$ cat config.mk
export PLATFORM = asap7
export DESIGN_NAME = riscv_crypto_aes_ks_rev
export DESIGN_NICKNAME = d
export VERILOG_FILES = /design/src/rtl/riscv_crypto_aes_ks_rev.sv
export SDC_FILE = /design/constraint.sdc
export NUM_CORES = 1
export LEC_CHECK = 0
export BUFFER_PORTS_ARGS = -buffer_cell BUFx4_ASAP7_75t_R
export CAP_MARGIN = 30
export CORE_UTILIZATION = 45
export CORNER = BC
export CTS_CLUSTER_SIZE = 24
export DETAILED_ROUTE_END_ITERATION = 10
export PLACE_DENSITY = 0.71
export SETUP_SLACK_MARGIN = 40.0
export SLEW_MARGIN = 10
export SYNTH_ARGS = -nofsm -noshare
export SYNTH_HDL_FRONTEND = slang
export SYNTH_SLANG_ARGS = --single-unit
export TNS_END_PERCENT = 20
$ cat constraint.sdc
# times in ps, capacitances in fF
create_clock -name g_clk -period 430 [get_ports g_clk]
set_input_delay 21.5 -clock g_clk [delete_from_list [all_inputs] [get_ports g_clk]]
set_output_delay 21.5 -clock g_clk [all_outputs]
set_load 5 [all_outputs]
$ cat src/rtl/riscv_crypto_aes_ks_rev.sv
// AES-128 reverse key schedule: walks round keys 10 down to 0 starting from the
// round-10 key, one byte per cycle through a single forward S-box.

module riscv_crypto_aes_fwd_sbox (
  input  logic [7:0] in_byte,
  output logic [7:0] out_byte
);

  // Entry 0 sits in the top byte, so entry i lives at bit offset 8 * (255 - i).
  localparam logic [2047:0] SboxTable = {
    128'h637c777bf26b6fc53001672bfed7ab76, 128'hca82c97dfa5947f0add4a2af9ca472c0,
    128'hb7fd9326363ff7cc34a5e5f171d83115, 128'h04c723c31896059a071280e2eb27b275,
    128'h09832c1a1b6e5aa0523bd6b329e32f84, 128'h53d100ed20fcb15b6acbbe394a4c58cf,
    128'hd0efaafb434d338545f9027f503c9fa8, 128'h51a3408f929d38f5bcb6da2110fff3d2,
    128'hcd0c13ec5f974417c4a77e3d645d1973, 128'h60814fdc222a908846eeb814de5e0bdb,
    128'he0323a0a4906245cc2d3ac629195e479, 128'he7c8376d8dd54ea96c56f4ea657aae08,
    128'hba78252e1ca6b4c6e8dd741f4bbd8b8a, 128'h703eb5664803f60e613557b986c11d9e,
    128'he1f8981169d98e949b1e87e9ce5528df, 128'h8ca1890dbfe6426841992d0fb054bb16
  };

  always_comb out_byte = SboxTable[{~in_byte, 3'b000} +: 8];

endmodule

module riscv_crypto_aes_ks_rev (
  input  logic         g_clk,
  input  logic         g_resetn,
  input  logic         start_valid,
  output logic         start_ready,
  input  logic [127:0] key_in,
  input  logic         clear,
  output logic         rk_valid,
  input  logic         rk_ready,
  output logic [127:0] rk_data,
  output logic [3:0]   rk_idx,
  output logic         busy,
  output logic         done
);

  typedef enum logic [1:0] {StIdle, StEmit, StSub} state_e;

  state_e       state_q;
  logic [127:0] key_q;
  logic [3:0]   round_q;
  logic [1:0]   cnt_q;
  logic [23:0]  t_q;
  logic         rk_valid_q, done_q, busy_q, start_ready_q;

  logic [31:0]  w0, w1, w2, w3, p0, p1, p2, p3;
  logic [7:0]   sbox_in, sbox_out, rcon;

  riscv_crypto_aes_fwd_sbox u_sbox (
    .in_byte  (sbox_in),
    .out_byte (sbox_out)
  );

  always_comb begin
    w0 = key_q[31:0];
    w1 = key_q[63:32];
    w2 = key_q[95:64];
    w3 = key_q[127:96];
    p3 = w3 ^ w2;
    p2 = w2 ^ w1;
    p1 = w1 ^ w0;
    // RotWord: cycle c feeds byte (c+1) mod 4 of p3.
    unique case (cnt_q)
      2'd0: sbox_in = p3[15:8];
      2'd1: sbox_in = p3[23:16];
      2'd2: sbox_in = p3[31:24];
      2'd3: sbox_in = p3[7:0];
    endcase
    case (round_q)
      4'd1:    rcon = 8'h01;
      4'd2:    rcon = 8'h02;
      4'd3:    rcon = 8'h04;
      4'd4:    rcon = 8'h08;
      4'd5:    rcon = 8'h10;
      4'd6:    rcon = 8'h20;
      4'd7:    rcon = 8'h40;
      4'd8:    rcon = 8'h80;
      4'd9:    rcon = 8'h1b;
      4'd10:   rcon = 8'h36;
      default: rcon = 8'h00;
    endcase
    // Byte 3 of t comes straight from the S-box in the last SUB cycle.
    p0 = w0 ^ {sbox_out, t_q} ^ {24'h0, rcon};
  end

  always_ff @(posedge g_clk or negedge g_resetn) begin
    if (!g_resetn) begin
      state_q       <= StIdle;
      key_q         <= '0;
      round_q       <= '0;
      cnt_q         <= '0;
      t_q           <= '0;
      rk_valid_q    <= 1'b0;
      done_q        <= 1'b0;
      busy_q        <= 1'b0;
      start_ready_q <= 1'b1;
    end else if (clear) begin
      state_q       <= StIdle;
      cnt_q         <= '0;
      rk_valid_q    <= 1'b0;
      done_q        <= 1'b0;
      busy_q        <= 1'b0;
      start_ready_q <= 1'b1;
    end else begin
      done_q <= 1'b0;
      unique case (state_q)
        StIdle: begin
          if (start_valid && start_ready_q) begin
            key_q         <= key_in;
            round_q       <= 4'd10;
            state_q       <= StEmit;
            rk_valid_q    <= 1'b1;
            busy_q        <= 1'b1;
            start_ready_q <= 1'b0;
          end
        end
        StEmit: begin
          if (rk_valid_q && rk_ready) begin
            rk_valid_q <= 1'b0;
            if (round_q == 4'd0) begin
              state_q       <= StIdle;
              done_q        <= 1'b1;
              busy_q        <= 1'b0;
              start_ready_q <= 1'b1;
            end else begin
              state_q <= StSub;
              cnt_q   <= 2'd0;
            end
          end
        end
        StSub: begin
          cnt_q <= cnt_q + 2'd1;
          case (cnt_q)
            2'd0:    t_q[7:0]   <= sbox_out;
            2'd1:    t_q[15:8]  <= sbox_out;
            2'd2:    t_q[23:16] <= sbox_out;
            default: begin
              key_q      <= {p3, p2, p1, p0};
              round_q    <= round_q - 4'd1;
              state_q    <= StEmit;
              rk_valid_q <= 1'b1;
            end
          endcase
        end
        default: state_q <= StIdle;
      endcase
    end
  end

  assign start_ready = start_ready_q;
  assign rk_valid    = rk_valid_q;
  assign rk_data     = key_q;
  assign rk_idx      = round_q;
  assign busy        = busy_q;
  assign done        = done_q;

endmodule

==> Implementation_results.wiki <==
{| class="wikitable"
! Metric !! Value
|-
| Run status || complete, but fails checks
|-
| Violations in the final reports || slew limit
|-
| Chip Height || 23.5 microns
|-
| Setup repair after global routing missed its margin || no
|-
| Avg WL per Cell || 3.01 microns
|-
| Global placement routability congestion || 0.699
|-
| Via count normalized by instance count || 8.61
|-
| CTS tree || done
|-
| Number of global-route vias before repair || 17163
|-
| I/O pin count || 269
|-
| Fraction of layout instances using a drive strength above 1 || 35.9%
|-
| Mapped Avg Cell Area || 0.122 sq um
|-
| GRT Total Usage || 15.0%
|-
| Register-to-Register Setup Slack || 34 ps
|-
| Final cycle utilization of the critical path || 92.2%
|-
| Cts bufs inserted || 17
|-
| Startpoint class of the critical path || flop
|-
| Crit path time final || 396 ps
|-
| Layout overhead on the synthesized area || 24.5%
|-
| WS Path Type || flop to flop
|-
| First-iteration detailed-routing DRC count || 799
|-
| First-pass GRT wire length || 10300 microns
|-
| First-pass iteration count of the detailed router || 4
|-
| Fraction of M2 tracks used by global routing || 34.1%
|-
| Sequential cell area fraction in the yosys report || 29.8%
|-
| Least-Margin Pin Slew || 393 ps
|-
| Antenna diode count || 0
|-
| Post-CTS clock slew at the launch and capture registers of the worst setup and hold paths || 12 ps
|-
| Worst slack after detailed placement || 29.2 ps
|-
| Global-route track usage on M4 || 6.28%
|-
| Final total negative setup slack || 0 ps
|-
| Largest net degree at the start of global routing || 123
|-
| Remaining global-route overflow || 0
|-
| Core area || 457 sq um
|-
| Standard-cell rows || 79
|-
| Largest fanout on the critical path || 67
|-
| M3 demand-to-capacity share in global routing || 28.6%
|-
| Cells after synthesis || 1704
|-
| Number of endpoints failing setup at the final stage || 0
|-
| Number of H-tree levels || 4
|-
| Count of unresolved DRC violations after routing || 0
|-
| Via count || 20386
|-
| Die Footprint || 553 sq um
|-
| Hold-critical path endpoint || rk_data[76]$_DFFE_PN0P_
|-
| Reported max-cap violation count || 0
|-
| Max Clock Freq || 2.52 GHz
|-
| Min setup slack post-route || 33.6 ps
|-
| Synth Cell Area || 208 sq um
|-
| Sink count of the clock tree || 164
|-
| Arrival @ worst endpoint || 442 ps
|-
| Hold Path Depth || 4
|-
| Worst EP required || 476 ps
|-
| Dominant synthesized flop cell || DFFASRHQNx1_ASAP7_75t_R
|-
| Antenna-violating nets left || 0
|-
| Effective utilization at floorplan || 45.6%
|-
| Worst slew margin || -22.9%
|-
| GRT Max-Usage Layer || M2
|-
| R2r endpoint || rk_data[25]$_DFFE_PN0P_
|-
| Setup crit end kind || flop
|-
| Most common cell after layout, fill and taps aside || AO21x1_ASAP7_75t_R
|-
| Min-delay src || key_in[76]
|-
| Max Slew Vio Count || 67
|-
| Number of failing hold endpoints at the final stage || 0
|-
| Total half-perimeter wirelength after legalization and detailed placement || 5150 microns
|-
| Hold crit path type || input port to flop
|-
| Startpoint of the most critical register-to-register path || cnt_q[0]$_DFFE_PN0P_
|-
| Root Buffer || BUFx8_ASAP7_75t_R
|-
| Proportion of register bits with asynchronous set or reset after synthesis || 100%
|-
| Highest-count cells in the layout ignoring fill and taps || AO21x1_ASAP7_75t_R (331), BUFx4_ASAP7_75t_R (268), INVx1_ASAP7_75t_R (164), DFFASRHQNx1_ASAP7_75t_R (164), TIEHIx1_ASAP7_75t_R (164)
|-
| Number of distinct library cell variants in the gate-level netlist after synthesis || 47
|-
| Worst-Skew Late Latency || 64 ps
|-
| Fill cell count || 2308
|-
| Nets@finish || 2331
|-
| Horizontal extent of the die || 23.5 microns
|-
| Seq cells post-synth || 164
|-
| Port Buffer Count || 268
|-
| Bufs on Longest Clock Path || 2
|-
| R2R cell count || 12
|-
| Hold slack || 1.89 ps
|-
| Overall routed net length || 7140 microns
|-
| Worst clock skew on the final layout || 7.29 ps
|-
| Count of warnings emitted by yosys || 1
|}
==> critical path: stages (launching register included) <==
cell                     delay [ps]
DFFASRHQNx1_ASAP7_75t_R          45
BUFx6f_ASAP7_75t_R               20
OR2x6_ASAP7_75t_R                26
OR2x2_ASAP7_75t_R                19
AND4x1_ASAP7_75t_R               14
BUFx6f_ASAP7_75t_R               22
AND2x2_ASAP7_75t_R               46
AO32x1_ASAP7_75t_R               26
OR4x1_ASAP7_75t_R                29
AND3x1_ASAP7_75t_R               15
AO32x1_ASAP7_75t_R               39
OAI22x1_ASAP7_75t_R              15
AO22x1_ASAP7_75t_R               19
==> state kept, by name, summed over array words and instances (netlist names) <==
name and cells:
busy 1, start_ready 1, state_q 2, rk_valid 1
rk_idx 4, done 1, t_q 24, cnt_q 2
rk_data 128
==> metrics by stage <==
step           area (sq um)  std cells  util, %
2_1_floorplan           215       1867        -
3_3_place_gp            240       2172     52.4
3_5_place_dp            240       2172     52.4
4_1_cts                 258       2356     56.4
5_1_grt                 259       2369     56.7
6_report                259       2369     56.7
==> metal layers <==
metal,up-vias,routed length (microns)
M1,6952,-
M2,10839,2300
M3,2197,3290
M4,389,1150
M5,9,393
M6,0,4
M7,-,0
==> how the worst max path moves through the flow <==
stage	endpoint	from	slack (ps)	cells after the start
floorplan	rk_data[24]$_DFFE_PN0P_	cnt_q[1]$_DFFE_PN0P_	107	13
global placement	rk_data[24]$_DFFE_PN0P_	cnt_q[1]$_DFFE_PN0P_	37	11
finish	rk_data[25]$_DFFE_PN0P_	cnt_q[0]$_DFFE_PN0P_	34	12
CTS	rk_data[25]$_DFFE_PN0P_	cnt_q[1]$_DFFE_PN0P_	39	11
detailed placement	rk_data[25]$_DFFE_PN0P_	cnt_q[0]$_DFFE_PN0P_	29	11
global route	rk_data[25]$_DFFE_PN0P_	cnt_q[1]$_DFFE_PN0P_	42	12
==> layout make-up <==
class	count	area, sq um	area share, %
Multi-Input combinational cell	1211	126	48.6
Clock buffer	18	5.48	2.11
Clock inverter	14	1.84	0.708
Tie cell	164	7.17	2.77
Timing Repair Buffer	474	44.6	17.2
Sequential cell	164	62.2	24.0
Tap cell	158	4.61	1.78
Inverter	166	7.32	2.82
==> kinds of logic after synthesis <==
kind of cell | count (synthesis) | synth area share (%)
AND/OR/NAND/NOR | 466 | 20.6
other | 1 | 0.0210
XOR/XNOR | 47 | 3.62
buffers and inverters | 328 | 9.70
flip-flops | 164 | 29.8
AO/OA/AOI/OAI | 698 | 36.2
==> synth_stat cells, types with 2 or more instances <==
master	number	area, sq um
AO21x1_ASAP7_75t_R	332	29.0
INVx1_ASAP7_75t_R	165	7.22
DFFASRHQNx1_ASAP7_75t_R	164	62.2
AND3x1_ASAP7_75t_R	160	14.0
BUFx2_ASAP7_75t_R	130	9.48
AO22x1_ASAP7_75t_R	111	14.6
NAND2x1_ASAP7_75t_R	88	7.70
OA21x2_ASAP7_75t_R	84	8.57
AND2x2_ASAP7_75t_R	65	5.69
OR3x1_ASAP7_75t_R	59	5.16
OA211x2_ASAP7_75t_R	44	5.13
XNOR2x2_ASAP7_75t_R	28	4.49
AND4x1_ASAP7_75t_R	22	2.25
OAI21x1_ASAP7_75t_R	21	2.45
AO221x1_ASAP7_75t_R	20	2.92
BUFx3_ASAP7_75t_R	20	1.75
OR4x1_ASAP7_75t_R	19	1.94
XOR2x2_ASAP7_75t_R	19	3.05
AO32x1_ASAP7_75t_R	18	2.10
AOI21x1_ASAP7_75t_R	16	1.87
NOR2x1_ASAP7_75t_R	16	1.40
OR2x2_ASAP7_75t_R	13	1.14
NOR3x1_ASAP7_75t_R	12	1.92
AOI22x1_ASAP7_75t_R	10	1.46
BUFx6f_ASAP7_75t_R	10	1.46
AOI211x1_ASAP7_75t_R	8	1.40
OAI22x1_ASAP7_75t_R	7	1.02
OA31x2_ASAP7_75t_R	5	1.09
AO222x2_ASAP7_75t_R	4	0.700
AOI221x1_ASAP7_75t_R	4	0.816
NAND3x1_ASAP7_75t_R	4	0.642
OA22x2_ASAP7_75t_R	4	0.583
OA222x2_ASAP7_75t_R	3	0.525
AO31x2_ASAP7_75t_R	2	0.467
BUFx4f_ASAP7_75t_R	2	0.233
OA33x2_ASAP7_75t_R	2	0.292
OR4x2_ASAP7_75t_R	2	0.233
OR5x1_ASAP7_75t_R	2	0.233
==> what timing repair did <==
| action | CTS | global route |
|---|---|---|
| resized for setup | 4 | 0 |
| pin swaps | 0 | 2 |
| setup buffers | 2 | 9 |
| setup endpoints to repair | 17 | 24 |
| hold endpoints to repair | 166 | 4 |
| hold buffers | 150 | 4 |
Power is not shown: default switching activity piles up to over one toggle a cycle in this logic, so the estimate is an artifact.
